The PDK used here is ASAP7 with modified .lib files: the timing, capacitance and power values were changed, while the .lef, .gds and wire RC files are unchanged. All results below are for the modified .lib, and differ from what the original PDK gives.

### config.mk
export PLATFORM = asap7
export DESIGN_NAME = fifo_reader
export DESIGN_NICKNAME = d
export VERILOG_FILES = /design/src/rtl/fifo_pkg.sv /design/src/rtl/fifo_reader.sv
export SDC_FILE = /design/constraint.sdc
export NUM_CORES = 1
export LEC_CHECK = 0
export BC_NLDM_LIB_FILES = /design/modified/asap7sc7p5t_AO_RVT_FF_nldm_211120.lib /design/modified/asap7sc7p5t_INVBUF_RVT_FF_nldm_220122.lib /design/modified/asap7sc7p5t_OA_RVT_FF_nldm_211120.lib /design/modified/asap7sc7p5t_SIMPLE_RVT_FF_nldm_211120.lib /design/modified/asap7sc7p5t_SEQ_RVT_FF_nldm_220123.lib
export BUFFER_PORTS_ARGS = -buffer_cell BUFx2_ASAP7_75t_R
export CAP_MARGIN = 10
export CORE_ASPECT_RATIO = 2
export CORE_MARGIN = 1
export CORE_UTILIZATION = 56
export CORNER = BC
export CTS_CLUSTER_SIZE = 40
export DETAILED_ROUTE_END_ITERATION = 10
export HOLD_SLACK_MARGIN = 2.0
export PLACE_DENSITY = 0.83
export SLEW_MARGIN = 20
export SYNTH_ARGS = -nofsm -noshare
export SYNTH_HDL_FRONTEND = slang
export SYNTH_SLANG_ARGS = --single-unit
### constraint.sdc
# times in ps, capacitances in fF
create_clock -name clk -period 294 [get_ports clk]
set_clock_uncertainty 5 [all_clocks]
set_input_delay 58.8 -clock clk [delete_from_list [all_inputs] [get_ports clk]]
set_output_delay 58.8 -clock clk [all_outputs]
set_load 3 [all_outputs]
### src/rtl/fifo_pkg.sv
// fifo_pkg: shared constants and state encodings for the FIFO family.
package fifo_pkg;
  localparam int BYTE_W = 8;
  typedef enum logic {IDLE, SEND} rd_state_e;
endpackage

### src/rtl/fifo_reader.sv
// fifo_reader: pops FWFT FIFO words and streams them out LSB byte first over valid/ready.
module fifo_reader
  import fifo_pkg::*;
#(
  parameter int B     = 32,
  parameter int CNT_W = 16
) (
  input  logic             clk,
  input  logic             reset,
  input  logic             empty,
  output logic             rd,
  input  logic [B-1:0]     rd_data,
  output logic [7:0]       m_data,
  output logic             m_valid,
  input  logic             m_ready,
  output logic             busy,
  output logic [CNT_W-1:0] word_cnt
);
  localparam int NB = B / BYTE_W;
  localparam int IW = NB > 1 ? $clog2(NB) : 1;
  rd_state_e        state_q, state_d;
  logic [B-1:0]     sr_q, sr_d;
  logic [IW-1:0]    idx_q, idx_d;
  logic [CNT_W-1:0] cnt_q, cnt_d;
  logic             acc, last;
  assign acc  = (state_q == SEND) && m_ready;
  assign last = idx_q == IW'(NB - 1);
  always_ff @(posedge clk) begin
    if (reset) state_q <= IDLE;
    else       state_q <= state_d;
  end
  always_comb begin
    state_d = (state_q == IDLE) ? (empty ? IDLE : SEND)
                                : ((acc && last && empty) ? IDLE : SEND);
  end
  // A pop happens from IDLE or on the last byte, so back-to-back words have no bubble.
  always_comb begin
    rd       = !reset && !empty && (state_q == IDLE || (acc && last));
    m_valid  = state_q == SEND;
    busy     = state_q == SEND;
    m_data   = sr_q[BYTE_W-1:0];
    word_cnt = cnt_q;
  end
  always_comb begin
    sr_d  = rd ? rd_data : (acc ? sr_q >> BYTE_W : sr_q);
    idx_d = rd ? '0 : (acc ? idx_q + 1'b1 : idx_q);
    cnt_d = cnt_q + CNT_W'(acc && last);
  end
  always_ff @(posedge clk) begin
    if (reset) begin
      sr_q  <= '0;
      idx_q <= '0;
      cnt_q <= '0;
    end else begin
      sr_q  <= sr_d;
      idx_q <= idx_d;
      cnt_q <= cnt_d;
    end
  end
endmodule

### asap7_excerpts/config.mk
# From asap7/config.mk (excerpt)
# The design's config.mk overrides what is set with ?=.
export DONT_USE_CELLS          = *x1p*_ASAP7* *xp*_ASAP7*
export DONT_USE_CELLS          += SDF* ICG*
export MIN_ROUTING_LAYER       ?= M2
export MIN_CLK_ROUTING_LAYER   ?= M4
export MAX_ROUTING_LAYER       ?= M7
### asap7_excerpts/tech.lef
# From asap7/lef/asap7_tech_1x_201209.lef (excerpt)
LAYER M1
  TYPE ROUTING ;
  DIRECTION VERTICAL ;
  PITCH 0.036 ;
  WIDTH 0.018 ;
END M1
LAYER M2
  TYPE ROUTING ;
  DIRECTION HORIZONTAL ;
  WIDTH 0.018 ;
  PITCH 0.045 0.036 ;
END M2
LAYER M3
  TYPE ROUTING ;
  DIRECTION VERTICAL ;
  PITCH 0.036 ;
  WIDTH 0.018 ;
END M3
LAYER M4
  TYPE ROUTING ;
  DIRECTION HORIZONTAL ;
  PITCH 0.048 ;
  WIDTH 0.024 ;
END M4
LAYER M5
  TYPE ROUTING ;
  DIRECTION VERTICAL ;
  PITCH 0.048 ;
  WIDTH 0.024 ;
END M5
LAYER M6
  TYPE ROUTING ;
  DIRECTION HORIZONTAL ;
  PITCH 0.064 ;
  WIDTH 0.032 ;
END M6
LAYER M7
  TYPE ROUTING ;
  DIRECTION VERTICAL ;
  PITCH 0.064 ;
  WIDTH 0.032 ;
  TYPE ROUTING ;
  DIRECTION VERTICAL ;
END M7
# From asap7/lef/asap7sc7p5t_28_R_1x_220121a.lef (excerpt)
SITE asap7sc7p5t
  CLASS CORE ;
  SIZE 0.054 BY 0.270 ;
END asap7sc7p5t
### asap7_excerpts/setRC.tcl
# From asap7/setRC.tcl (excerpt)
# Resistance in kohm and capacitance in fF, per um of wire. Final timing uses extracted values instead.
set_layer_rc -layer M2 -resistance 4.62311E-02 -capacitance 1.84542E-01
set_layer_rc -layer M3 -resistance 3.63251E-02 -capacitance 1.53955E-01
set_layer_rc -layer M4 -resistance 2.03083E-02 -capacitance 1.89434E-01
set_layer_rc -layer M5 -resistance 1.93005E-02 -capacitance 1.71593E-01
set_layer_rc -layer M6 -resistance 1.18619E-02 -capacitance 1.76146E-01
set_layer_rc -layer M7 -resistance 1.25311E-02 -capacitance 1.47030E-01
set_wire_rc -signal -resistance 3.23151E-02 -capacitance 1.73323E-01
set_wire_rc -clock -resistance 5.13971E-02 -capacitance 1.44549E-01
### asap7_excerpts/modified/cells.lib
/* modified .lib (not the original values) */
/* An excerpt, not the whole library; the values are the modified ones that the flow read. Cells:
   for some kinds of gate, the type with the most instances after synthesis of run 1. Some cells of
   the worst setup path after synthesis of run 1 are included. Some of that path's arcs have their
   delay table, with only the index points near the path's slews and loads. Where several tables fit
   an arc's edges, the slowest sets its delay; tables that set no delay on this path are left out.
   The other tables are samples, cut to their first index points. Units and nominal conditions, the
   same in each file, are given once. Other cells, attributes and tables are omitted. */
/* /design/modified/asap7sc7p5t_AO_RVT_FF_nldm_211120.lib (modified) */
library (asap7sc7p5t_AO_RVT_FF_nldm_211120) {
  delay_model : table_lookup;
  capacitive_load_unit (1,ff);
  leakage_power_unit : "1pW";
  time_unit : "1ps";
  voltage_unit : "1V";
  nom_voltage : 0.77;
  lu_table_template (delay_template_7x7_x1) {
    variable_1 : input_net_transition;
    variable_2 : total_output_net_capacitance;
  }
  power_lut_template (power_template_7x7_x1) {
    variable_1 : input_transition_time;
    variable_2 : total_output_net_capacitance;
  }
  cell (AO21x2_ASAP7_75t_R) {
    area : 0.10206;
    pin (Y) {
      direction : output;
      function : "(A1 * A2) + (B)";
      timing () {
        related_pin : "A1";
        timing_sense : positive_unate;
        timing_type : combinational;
        cell_fall (delay_template_7x7_x1) {
          index_1 ("10, 20, 40, 80");
          index_2 ("2.88, 5.76, 11.52");
          values ( \
            "33.3126, 39.7519, 51.0505", \
            "38.2138, 44.6271, 55.6586", \
            "46.4605, 52.9806, 64.3332", \
            "57.9262, 64.6678, 76.1545" \
          );
        }
      }
    }
    pin (A1) {
      direction : input;
      capacitance : 0.64442;
    }
    pin (A2) {
      direction : input;
      capacitance : 0.66098;
    }
    pin (B) {
      direction : input;
      capacitance : 0.661243;
    }
  }
  cell (AOI221x1_ASAP7_75t_R) {
    area : 0.20412;
    leakage_power () {
      value : 45.2894;
    }
    pin (Y) {
      direction : output;
      function : "(!A1 * !B1 * !C) + (!A1 * !B2 * !C) + (!A2 * !B1 * !C) + (!A2 * !B2 * !C)";
      timing () {
        related_pin : "B1";
        timing_sense : negative_unate;
        timing_type : combinational;
        when : "(A1 * !A2 * B2 * !C)";
        cell_rise (delay_template_7x7_x1) {
          index_1 ("5, 10, 20");
          index_2 ("0.72, 1.44");
          values ( \
            "14.8765, 19.2365", \
            "16.6737, 21.0928", \
            "19.5552, 24.5457" \
          );
        }
      }
      internal_power () {
        related_pin : "C";
        when : "(!A1 * !A2 * !B1 * !B2)";
        rise_power (power_template_7x7_x1) {
          index_1 ("5, 10, 20");
          index_2 ("0.72, 1.44");
          values ( \
            "0.320916, 0.324827", \
            "0.313075, 0.317119", \
            "0.312108, 0.315091" \
          );
        }
      }
    }
    pin (A1) {
      direction : input;
      capacitance : 1.01469;
    }
    pin (A2) {
      direction : input;
      capacitance : 0.966897;
    }
    pin (B1) {
      direction : input;
      capacitance : 1.01718;
    }
    pin (B2) {
      direction : input;
      capacitance : 0.974686;
    }
    pin (C) {
      direction : input;
      capacitance : 0.991475;
    }
  }
}
/* /design/modified/asap7sc7p5t_INVBUF_RVT_FF_nldm_220122.lib (modified) */
library (asap7sc7p5t_INVBUF_RVT_FF_nldm_211120) {
  lu_table_template (delay_template_7x7_x1) {
    variable_1 : input_net_transition;
    variable_2 : total_output_net_capacitance;
  }
  cell (BUFx2_ASAP7_75t_R) {
    area : 0.0729;
    leakage_power () {
      value : 57.4059;
    }
    pin (Y) {
      direction : output;
      function : "A";
    }
    pin (A) {
      direction : input;
      capacitance : 0.634746;
    }
  }
  cell (BUFx4f_ASAP7_75t_R) {
    area : 0.11664;
    pin (Y) {
      direction : output;
      function : "A";
      timing () {
        related_pin : "A";
        timing_sense : positive_unate;
        timing_type : combinational;
        cell_fall (delay_template_7x7_x1) {
          index_1 ("5, 10");
          index_2 ("5.76, 11.52");
          values ( \
            "22.5093, 28.1712", \
            "25.0467, 30.6981" \
          );
        }
      }
    }
    pin (A) {
      direction : input;
      capacitance : 1.19895;
    }
  }
  cell (BUFx6f_ASAP7_75t_R) {
    area : 0.1458;
    pin (Y) {
      direction : output;
      function : "A";
      timing () {
        related_pin : "A";
        timing_sense : positive_unate;
        timing_type : combinational;
        cell_fall (delay_template_7x7_x1) {
          index_1 ("10, 20, 40");
          index_2 ("2.88, 5.76, 11.52");
          values ( \
            "20.0477, 22.4762, 26.6175", \
            "24.6609, 27.1271, 31.1925", \
            "31.2821, 33.885, 38.139" \
          );
        }
      }
    }
    pin (A) {
      direction : input;
      capacitance : 1.46648;
    }
  }
  cell (INVx1_ASAP7_75t_R) {
    area : 0.04374;
    leakage_power () {
      value : 21.5267;
    }
    pin (Y) {
      direction : output;
      function : "!A";
      timing () {
        related_pin : "A";
        timing_sense : negative_unate;
        timing_type : combinational;
        cell_rise (delay_template_7x7_x1) {
          index_1 ("5, 10, 20");
          index_2 ("0.72, 1.44, 2.88");
          values ( \
            "7.92801, 10.9425, 16.8454", \
            "10.1841, 13.5095, 19.3858", \
            "13.377, 17.7941, 24.7544" \
          );
        }
      }
    }
    pin (A) {
      direction : input;
      capacitance : 0.581159;
    }
  }
}
/* /design/modified/asap7sc7p5t_OA_RVT_FF_nldm_211120.lib (modified) */
library (asap7sc7p5t_OA_RVT_FF_nldm_211120) {
  lu_table_template (delay_template_7x7_x1) {
    variable_1 : input_net_transition;
    variable_2 : total_output_net_capacitance;
  }
  cell (OA21x2_ASAP7_75t_R) {
    area : 0.10206;
    leakage_power () {
      value : 44.9893;
    }
    pin (Y) {
      direction : output;
      function : "(A1 * B) + (A2 * B)";
      timing () {
        related_pin : "A2";
        timing_sense : positive_unate;
        timing_type : combinational;
        cell_rise (delay_template_7x7_x1) {
          index_1 ("20, 40, 80");
          index_2 ("1.44, 2.88");
          values ( \
            "24.5349, 27.751", \
            "29.2717, 32.5718", \
            "35.5459, 38.9006" \
          );
        }
      }
    }
    pin (A1) {
      direction : input;
      capacitance : 0.562705;
    }
    pin (A2) {
      direction : input;
      capacitance : 0.590126;
    }
    pin (B) {
      direction : input;
      capacitance : 0.579052;
    }
  }
}
/* /design/modified/asap7sc7p5t_SIMPLE_RVT_FF_nldm_211120.lib (modified) */
library (asap7sc7p5t_SIMPLE_RVT_FF_nldm_250407) {
  lu_table_template (delay_template_7x7) {
    variable_1 : input_net_transition;
    variable_2 : total_output_net_capacitance;
  }
  power_lut_template (power_template_7x7) {
    variable_1 : input_transition_time;
    variable_2 : total_output_net_capacitance;
  }
  cell (AND3x1_ASAP7_75t_R) {
    area : 0.08748;
    cell_leakage_power : 32.886;
    leakage_power () {
      value : 32.886;
    }
    pin (Y) {
      direction : output;
      function : "(A * B * C)";
      timing () {
        related_pin : "A";
        timing_sense : positive_unate;
        timing_type : combinational;
        cell_rise (delay_template_7x7) {
          index_1 ("5, 10, 20");
          index_2 ("0.72, 1.44, 2.88");
          values ( \
            "23.8913, 27.7742, 34.4045", \
            "25.7959, 29.6573, 36.2773", \
            "29.5714, 33.453, 40.094" \
          );
        }
      }
      internal_power () {
        related_pin : "C";
        rise_power (power_template_7x7) {
          index_1 ("5, 10, 20");
          index_2 ("0.72, 1.44");
          values ( \
            "0.344019, 0.353361", \
            "0.333875, 0.343116", \
            "0.324463, 0.330509" \
          );
        }
      }
    }
    pin (A) {
      direction : input;
      capacitance : 0.633722;
    }
    pin (B) {
      direction : input;
      capacitance : 0.594074;
    }
    pin (C) {
      direction : input;
      capacitance : 0.626054;
    }
  }
  cell (NAND2x2_ASAP7_75t_R) {
    area : 0.1458;
    cell_leakage_power : 81.7863;
    leakage_power () {
      value : 81.7863;
    }
    pin (Y) {
      direction : output;
      function : "(!A) + (!B)";
      timing () {
        related_pin : "A";
        timing_sense : negative_unate;
        timing_type : combinational;
        cell_rise (delay_template_7x7) {
          index_1 ("5, 10");
          index_2 ("1.44, 2.88, 5.76");
          values ( \
            "9.93588, 12.5386, 17.5908", \
            "12.0597, 14.6783, 19.7627" \
          );
        }
      }
    }
    pin (A) {
      direction : input;
      capacitance : 1.63729;
    }
    pin (B) {
      direction : input;
      capacitance : 1.73297;
    }
  }
  cell (NOR2x1_ASAP7_75t_R) {
    area : 0.08748;
    cell_leakage_power : 20.6428;
    leakage_power () {
      value : 20.6428;
    }
    pin (Y) {
      direction : output;
      function : "(!A * !B)";
      timing () {
        related_pin : "A";
        timing_sense : negative_unate;
        timing_type : combinational;
        cell_rise (delay_template_7x7) {
          index_1 ("5, 10, 20");
          index_2 ("0.72, 1.44, 2.88");
          values ( \
            "6.17799, 7.89804, 11.2622", \
            "7.28769, 9.06264, 12.4437", \
            "8.71734, 10.8336, 14.5904" \
          );
        }
      }
    }
    pin (A) {
      direction : input;
      capacitance : 1.28554;
    }
    pin (B) {
      direction : input;
      capacitance : 1.30294;
    }
  }
  cell (OR4x1_ASAP7_75t_R) {
    area : 0.10206;
    cell_leakage_power : 25.9502;
    leakage_power () {
      value : 25.9502;
    }
    pin (Y) {
      direction : output;
      function : "(A) + (B) + (C) + (D)";
      timing () {
        related_pin : "A";
        timing_sense : positive_unate;
        timing_type : combinational;
        cell_rise (delay_template_7x7) {
          index_1 ("5, 10, 20");
          index_2 ("0.72, 1.44");
          values ( \
            "12.5864, 15.1851", \
            "14.3848, 16.9866", \
            "16.8637, 19.5175" \
          );
        }
      }
    }
    pin (A) {
      direction : input;
      capacitance : 0.56496;
    }
    pin (B) {
      direction : input;
      capacitance : 0.527735;
    }
    pin (C) {
      direction : input;
      capacitance : 0.526607;
    }
    pin (D) {
      direction : input;
      capacitance : 0.542181;
    }
  }
  cell (XNOR2x2_ASAP7_75t_R) {
    area : 0.16038;
    cell_leakage_power : 125.036;
    leakage_power () {
      value : 125.036;
    }
    pin (Y) {
      direction : output;
      function : "(A * B) + (!A * !B)";
      timing () {
        related_pin : "A";
        timing_sense : non_unate;
        timing_type : combinational;
        cell_rise (delay_template_7x7) {
          index_1 ("5, 10");
          index_2 ("1.44, 2.88");
          values ( \
            "27.9927, 31.0536", \
            "29.5524, 32.6207" \
          );
        }
      }
    }
    pin (A) {
      direction : input;
      capacitance : 0.833325;
    }
    pin (B) {
      direction : input;
      capacitance : 0.781042;
    }
  }
}
/* /design/modified/asap7sc7p5t_SEQ_RVT_FF_nldm_220123.lib (modified) */
library (asap7sc7p5t_SEQ_RVT_FF_nldm_220123) {
  lu_table_template (delay_template_7x7) {
    variable_1 : input_net_transition;
    variable_2 : total_output_net_capacitance;
  }
  power_lut_template (passive_power_template_7x1) {
    variable_1 : input_transition_time;
  }
  cell (DFFHQNx1_ASAP7_75t_R) {
    area : 0.2916;
    leakage_power () {
      value : 72.335;
    }
    pin (QN) {
      direction : output;
      function : "IQN";
      timing () {
        related_pin : "CLK";
        timing_sense : non_unate;
        timing_type : rising_edge;
        cell_rise (delay_template_7x7) {
          index_1 ("5, 10, 20");
          index_2 ("0.72, 1.44");
          values ( \
            "43.8814, 48.2121", \
            "45.9261, 50.2051", \
            "49.2592, 53.5925" \
          );
        }
      }
    }
    pin (CLK) {
      direction : input;
      capacitance : 0.579431;
      internal_power () {
        when : "(!D * !QN)";
        fall_power (passive_power_template_7x1) {
          index_1 ("5, 10");
          values ( \
            "0.963518, 0.955741" \
          );
        }
      }
    }
    pin (D) {
      direction : input;
      capacitance : 0.689698;
    }
    ff (IQN,IQNN) {
      clocked_on : "CLK";
      next_state : "!D";
    }
  }
}
# results with the modified .lib
# The excerpt's cells in the synthesized netlist of run 1
# synth_cells_by_type
cell,count,total_area_um2
AND3x1,55,4.811
DFFHQNx1,51,14.872
INVx1,35,1.531
OA21x2,26,2.654
AOI221x1,24,4.899
BUFx2,24,1.750
OR4x1,9,0.919
NOR2x1,5,0.437
BUFx6f,4,0.583
XNOR2x2,2,0.321
AO21x2,2,0.204
NAND2x2,1,0.146
BUFx4f,1,0.117
other types (20),63,7.188
all cells,302,40.430

# Worst setup path after synthesis of run 1, arc by arc
# Ideal clock, no wire load.
# synth_launch
kind,input -> register
port_arrival_ps,58.8
# synth_arcs
cell,pins,edge_in_out,input_slew_ps,load_fF,cell_delay_ps,t_out_ps
BUFx4f,A -> Y,fall -> fall,0.0,8.51,22.7,81.5
AO21x2,A1 -> Y,fall -> fall,20.8,3.35,39.6,121.0
BUFx6f,A -> Y,fall -> fall,20.1,7.84,28.6,149.7
BUFx6f,A -> Y,fall -> fall,15.6,10.17,28.2,177.9
AOI221x1,B1 -> Y,fall -> rise,18.3,0.59,18.2,196.1
OA21x2,A2 -> Y,rise -> rise,29.3,0.69,25.0,221.1
# synth_capture
t_arrival_ps,221.1
required_time_ps,269.1
slack_ps,48.0

# results with the modified .lib
==> results_dict.tcl, run 1 <==
set metrics [dict create \
    mappedNetlistNets 338 \
    insertion_delay_ps 69 \
    cts_tree "built" \
    tightest_slew_ps 116 \
    htreeDepth 2 \
    drive_gt1_frac 0.397 \
    crit_chain "AO21x2, AND3x1, BUFx3" \
    io_pins 63 \
    register_area_sq_um 14.9 \
    antenna_cells 0 \
    grt_pass1_vias 2932 \
    rsz0062_at_grt "yes" \
    cp-start-kind "register" \
    most-common-layout-cells "61 x BUFx2, 55 x AND3x1, 48 x DFFHQNx1, 34 x INVx1, 26 x OA21x2" \
    outcome "complete, but fails checks" \
    grt_pass1_wl_mm 1.26 \
    via_count 3026 \
    worstReg2RegEnd "sr_q[22]$_SDFFE_PP0P_" \
    p_leak_uw 0.0141 \
    totalWireLength_um 764 \
    synth.top_cell.area_share 0.368 \
    syn_inst 302 \
    critPathBufInv 1 \
    swShare 0.243 \
    r2r_setup_slack_ps 0.1 \
    holdCritPathClass "input port to register" \
    ys_warn_count 1 \
    ctsHoldBuffers 0 \
    cp_max_fo 5 \
    start_util 0.573 \
    core_region_area_sq_um 70.6 \
    fin_ws_ps -6.19 \
    fin_hold_ws_ps 6.64 \
    timing.fmax_ghz 3.33 \
    num-fill-cells 378 \
    drc 0 \
    seq_power_share 0.618 \
    path_class "register to output port" \
    synthesis.area_sq_um 40.4 \
    min_to "sr_q[24]$_SDFFE_PP0P_" \
    dp_hpwl_um 549 \
    finalMaxSlewViolations 0 \
    end_kind "output port" \
    clk_pin_slew_ps 33 \
    cp.required_ps 230 \
    p_per_area_nw_per_um2 13000 \
    reg2reg_from "busy$_SDFF_PP0_" \
    cts-root-buf "BUFx4" \
    first_pass_iters 2 \
    violations "negative setup slack" \
    total_power_uw 606 \
    rows 44 \
    cts_buffer_depth 2 \
    area_delta_synth_final_pct 15.4 \
    ff2ff_path_depth 6 \
    holdPathStages 2 \
    grt_max_degree 49 \
    die_height_um 14.0 \
    m2_length_um 277 \
    combPwrFrac 0.161 \
    wire_per_inst_um 1.74 \
    final-setup-viol-count 3 \
    ys_ff_latch 51 \
    pwr-share-clk 0.220 \
    p_sw_uw 147 \
    ys_seq_area_frac 0.368 \
    grt_util_all_layers 0.0855 \
    period_minus_slack_ps 300 \
    min_from "rd_data[24]" \
    multiInputGateArea_sq_um 20.8 \
    yosys.area.top_type "DFFHQNx1" \
    die_area_sq_um 112 \
    drtIter0Drc 35 \
    vdd.ir_drop.worst_mv 2.95 \
    grt_overflow_total 0 \
    synth_area_per_cell_sq_um 0.134 \
    drtAntennaViolNets 0 \
    layout.nets 386 \
    cp_top_family "flip-flops" \
    vias_per_cell 6.91 \
    cpMaxStageDelayCell "DFFHQNx2" \
    cts_made_buffers 5 \
    final.period_utilization 1.02 \
    die_x_um 8.01 \
    cts_num_sinks 51 \
    wl_m4_um 61 \
    crit_arrival_ps 236 \
    max-slew-margin-rel 0.638 \
    fin_util 0.661 \
    finalSetupTns_ps -17.3 \
    critPathMaxStageDelay_ps 74 \
    ys_types 33 \
    hold_violations 0 \
    synth_top_cells_by_area "DFFHQNx1 37%, AOI221x1 12%, AND3x1 12%, OA21x2 6.6%, BUFx2 4.3%" \
    power.internal_uw 459 \
    drv_cap 0 \
    wl_m3_um 388 \
    io_buffers 62 \
    gp_congestion 0.508 \
    final_common_cell "BUFx2" \
]
==> logic make-up after synthesis <==
logic type      after synthesis  synth area share
compound gates               78             0.281
buf+inv                      74             0.119
flops                        51             0.368
xor+xnor                      3            0.0119
simple gates                 96             0.221
==> power groups by stage <==
stage | registers, uW | logic (uW) | clock network (uW)
after floorplan | 386 | 82.1 | 0
after global placement | 388 | 93.6 | 0
after detailed placement | 388 | 95.0 | 0
after CTS | 375 | 96.6 | 135
after global routing | 375 | 102 | 143
final | 375 | 97.9 | 134
==> cell usage after synthesis <==
cell type / number
AND3x1: 55
DFFHQNx1: 51
INVx1: 35
OA21x2: 26
AOI221x1: 24
BUFx2: 24
OR4x1: 9
AO22x1: 8
BUFx3: 7
OR3x1: 7
NOR2x1: 5
OAI21x1: 5
OR2x2: 5
AO31x2: 4
BUFx6f: 4
AND2x2: 3
AO21x1: 3
AOI21x1: 3
OR5x1: 3
AND4x1: 2
AND5x1: 2
AO21x2: 2
INVx2: 2
NOR3x1: 2
OA211x2: 2
XNOR2x2: 2
AND3x2: 1
AOI211x1: 1
BUFx4f: 1
INVx4: 1
NAND2x2: 1
OR3x2: 1
XOR2x2: 1
==> area by class of cell <==
type / instances / share of cell area
well taps: 88 / 0.0550
clock buffers: 5 / 0.0109
inverters: 38 / 0.0375
multi-input cells: 177 / 0.445
flip-flops and latches: 51 / 0.320
clock inverters: 2 / 0.00281
repair buffers: 77 / 0.129
==> worst register-to-register path, delay by kind of cell, from the launching register on <==
kind | cells | stage delay (ps)
compound gates | 3 | 130
flops | 1 | 74
buf+inv | 3 | 75
==> routing by layer <==
| metal | vias up | global-route usage | part of all wire |
|---|---|---|---|
| M2 | 1633 | 0.176 | 0.36 |
| M7 | - | 0 | 0 |
| M3 | 185 | 0.176 | 0.51 |
| M4 | 38 | 0.0260 | 0.080 |
| M6 | 0 | 0 | 0 |
| M5 | 0 | 0.0384 | 0.048 |
| M1 | 1170 | - | - |
==> sequential cells by signal, indices dropped and copies added (netlist names) <==
signal	flops
busy	1
sr_q	32
word_cnt	16
idx_q	2
==> per-stage QoR <==
stage          setup WS (ps)  instances  cell area, sq um
2_1_floorplan           48.0        302              40.4
3_3_place_gp            40.1        426              45.5
3_5_place_dp            35.8        426              45.5
4_1_cts                -9.30        436              46.5
5_1_grt                -14.4        438              46.7
6_report               -6.19        438              46.7
==> worst max path at each step <==
| stage | startpoint | end | slack [ps] | depth (start not counted) |
|---|---|---|---|---|
| floorplan | m_ready | sr_q[0]$_SDFFE_PP0P_ | 48 | 6 |
| global placement | busy$_SDFF_PP0_ | sr_q[2]$_SDFFE_PP0P_ | 40 | 5 |
| detailed placement | m_ready | sr_q[20]$_SDFFE_PP0P_ | 36 | 5 |
| CTS | busy$_SDFF_PP0_ | rd | -9 | 3 |
| global route | busy$_SDFF_PP0_ | rd | -14 | 3 |
| finish | busy$_SDFF_PP0_ | rd | -6 | 3 |
==> timing repair <==
| item | CTS | global route |
|---|---|---|
| gates resized for setup | 3 | 1 |
| setup buffers | 4 | 2 |
| pin swaps | 0 | 1 |
| cloned | 0 | 0 |
| setup endpoints to repair | 3 | 4 |
No activity file was read; power rests on OpenSTA's default activity.
==> run 2, diff against run 1 <==
--- a/config.mk
+++ b/config.mk
@@ -5,12 +5,13 @@
 export SDC_FILE = /design/constraint.sdc
 export NUM_CORES = 1
 export LEC_CHECK = 0
+export ABC_AREA = 1
 export BC_NLDM_LIB_FILES = /design/modified/asap7sc7p5t_AO_RVT_FF_nldm_211120.lib /design/modified/asap7sc7p5t_INVBUF_RVT_FF_nldm_220122.lib /design/modified/asap7sc7p5t_OA_RVT_FF_nldm_211120.lib /design/modified/asap7sc7p5t_SIMPLE_RVT_FF_nldm_211120.lib /design/modified/asap7sc7p5t_SEQ_RVT_FF_nldm_220123.lib
 export BUFFER_PORTS_ARGS = -buffer_cell BUFx2_ASAP7_75t_R
 export CAP_MARGIN = 10
 export CORE_ASPECT_RATIO = 2
 export CORE_MARGIN = 1
-export CORE_UTILIZATION = 56
+export CORE_UTILIZATION = 57
 export CORNER = BC
 export CTS_CLUSTER_SIZE = 40
 export DETAILED_ROUTE_END_ITERATION = 10
# results with the modified .lib
==> run 2 against run 1 <==
The flow now finishes without violations. Highest routed layer unchanged. Core utilization up 2.7 points. Clock power increased by 7%. Via count fell by 0.23%.
==> results_dict.tcl, run 2 <==
set metrics [dict create \
    ys_seq_area_frac 0.329 \
    gp_congestion 0.526 \
    final-setup-viol-count 0 \
    top_register "sr_q" \
    synthesis.area_sq_um 45.2 \
    synthFlopType "DFFHQNx1" \
    end_kind "output port" \
    outcome "finished, final reports clean" \
    cp-start-kind "register" \
    layout.cells.non_filler 530 \
    path_class "register to output port" \
    wl_m3_um 497 \
    drtIter0Drc 35 \
    p_per_area_nw_per_um2 11800 \
    antenna_cells 0 \
    swShare 0.276 \
    combPwrFrac 0.181 \
    vias_per_cell 5.70 \
    clk_pin_slew_ps 35 \
    hold_violations 0 \
    ys_warn_count 1 \
    largest_reg_flops 32 \
    synth_area_per_cell_sq_um 0.125 \
    cts_num_sinks 51 \
    start_util 0.582 \
    fin_hold_ws_ps 5.01 \
    finalSetupTns_ps 0 \
    synth_top_cells_by_area "DFFHQNx1 33%, NOR2x1 20%, NOR3x1 10%, OAI21x1 7.7%, NAND2x1 4.4%" \
    synth.top_cell.area_share 0.329 \
    cp_max_fo 4 \
    p_sw_uw 174 \
    rsz0062_at_grt "yes" \
    syn_inst 362 \
    mappedNetlistNets 398 \
    most-common-layout-cells "104 x NOR2x1, 74 x BUFx2, 50 x DFFHQNx1, 39 x INVx1, 30 x OAI21x1" \
    total_power_uw 631 \
    tightest_slew_ps 111 \
    area_delta_synth_final_pct 18.4 \
    io_buffers 62 \
    die_area_sq_um 121 \
    grt_overflow_total 0 \
    p_leak_uw 0.0158 \
    vdd.ir_drop.worst_mv 3.26 \
    dp_hpwl_um 660 \
    insertion_delay_ps 71 \
    drtAntennaViolNets 0 \
    drc 0 \
    cp.required_ps 230 \
    synth_most_common_cell "NOR2x1" \
    holdCritPathClass "input port to register" \
    timing.fmax_ghz 3.45 \
    holdPathStages 3 \
    ys_ff_latch 51 \
    cts_tree "built" \
    first_pass_iters 2 \
    crit_arrival_ps 226 \
    m2_length_um 255 \
    synth-async-reset-ratio 0 \
    core_region_area_sq_um 77.8 \
    rows 46 \
    die_x_um 8.30 \
    wire_per_inst_um 1.59 \
    ys_top_cells_by_count "104 x NOR2x1, 51 x DFFHQNx1, 38 x INVx1" \
    grt_pass1_wl_mm 1.39 \
    grt_pass1_vias 3152 \
    via_count 3019 \
    die_height_um 14.6 \
    cts_made_buffers 5 \
    final_common_cell "NOR2x1" \
    max-slew-margin-rel 0.653 \
    yosys.area.top_type "DFFHQNx1" \
    finalMaxSlewViolations 0 \
    htreeDepth 2 \
    layout.nets 473 \
    totalWireLength_um 844 \
    period_minus_slack_ps 290 \
    final.period_utilization 0.986 \
    pwr-share-clk 0.227 \
    seq_power_share 0.592 \
    grt_max_degree 29 \
    ys_types 28 \
    drv_cap 0 \
    cts_buffer_depth 2 \
    grt_util_all_layers 0.0911 \
    drive_gt1_frac 0.297 \
    io_pins 63 \
    cts-root-buf "BUFx4" \
    wl_m4_um 54 \
    ff2ff_path_depth 9 \
    dp_cells 499 \
    power.internal_uw 457 \
]
-- run 2: cell types whose count changed in the layout (fill, tap and decap cells not counted), moves of 7 or more --
| cell | change |
|---|---|
| NOR2x1 | +99 |
| AND3x1 | -52 |
| NOR3x1 | +27 |
| OAI21x1 | +25 |
| AOI221x1 | -24 |
| NAND2x1 | +23 |
| OA21x2 | -16 |
| BUFx2 | +13 |
| AO21x1 | +10 |
| AO22x1 | -8 |
| OR4x1 | -8 |
| AOI21x1 | +7 |
| OR3x1 | -7 |
-- run 2: per-layer routing --
layer,global-route usage,vias up,part of all wire
M4,0.0247,37,0.064
M1,-,1270,-
M5,0.0345,0,0.044
M3,0.222,117,0.59
M7,0,-,0
M6,0,0,0
M2,0.154,1595,0.30
-- run 2: final cells by class --
type                            count  area (sq um)
Fill cell                         437          24.2
Sequential cell                    51          14.9
Timing Repair Buffer               95          7.52
Inverter                           44          2.13
Tap cell                           92          2.68
Clock buffer                        5         0.510
Clock inverter                      3         0.219
Multi-Input combinational cell    240          25.6
-- run 2: logic make-up after synthesis --
group,after synthesis,synth area share
flip-flops,51,0.329
AND/OR/NAND/NOR,173,0.401
buffers and inverters,71,0.105
AO/OA/AOI/OAI,64,0.154
XOR/XNOR,3,0.0106
-- run 2: stage by stage --
stage	cell area (sq um)	utilization	worst slack (ps)
final	53.6	0.688	4.00
after global routing	53.6	0.688	-6.84
after CTS	53.0	0.681	-5.21
after detailed placement	50.9	0.654	27.3
after global placement	50.9	0.654	28.6
after floorplan	45.2	-	20.3
-- run 2: worst max-delay path: stages, from the launching register on --
cell and delay (ps):
DFFHQNx1 62, NOR2x1 19, AOI21x1 34, NOR3x2 15, BUFx6f 24
-- run 2: worst paths after layout --
kind                              start               endpoint  slack, ps
setup / recovery  idx_q[0]$_SDFFE_PP0P_                     rd          4
setup reg to reg  idx_q[0]$_SDFFE_PP0P_   sr_q[9]$_SDFFE_PP0P_         11
hold reg to reg   sr_q[31]$_SDFFE_PP0P_  sr_q[31]$_SDFFE_PP0P_         43
hold / removal              rd_data[28]  sr_q[28]$_SDFFE_PP0P_          5
-- run 2: what timing repair did --
action / CTS / global route
hold buffers: 12 / 3
endpoints found under the setup margin: 3 / 1
setup buffers: 5 / 4
pin swaps: 3 / 3
hold endpoints to repair: 12 / 3
resized for setup: 6 / 0
-- run 2: power by group through the flow --
| stage | combinational, uW | sequential, uW | clock (uW) |
|---|---|---|---|
| floorplan | 89.9 | 386 | 0 |
| global placement | 106 | 387 | 0 |
| detailed placement | 107 | 387 | 0 |
| CTS | 114 | 373 | 144 |
| global route | 120 | 374 | 150 |
| finish | 114 | 373 | 143 |
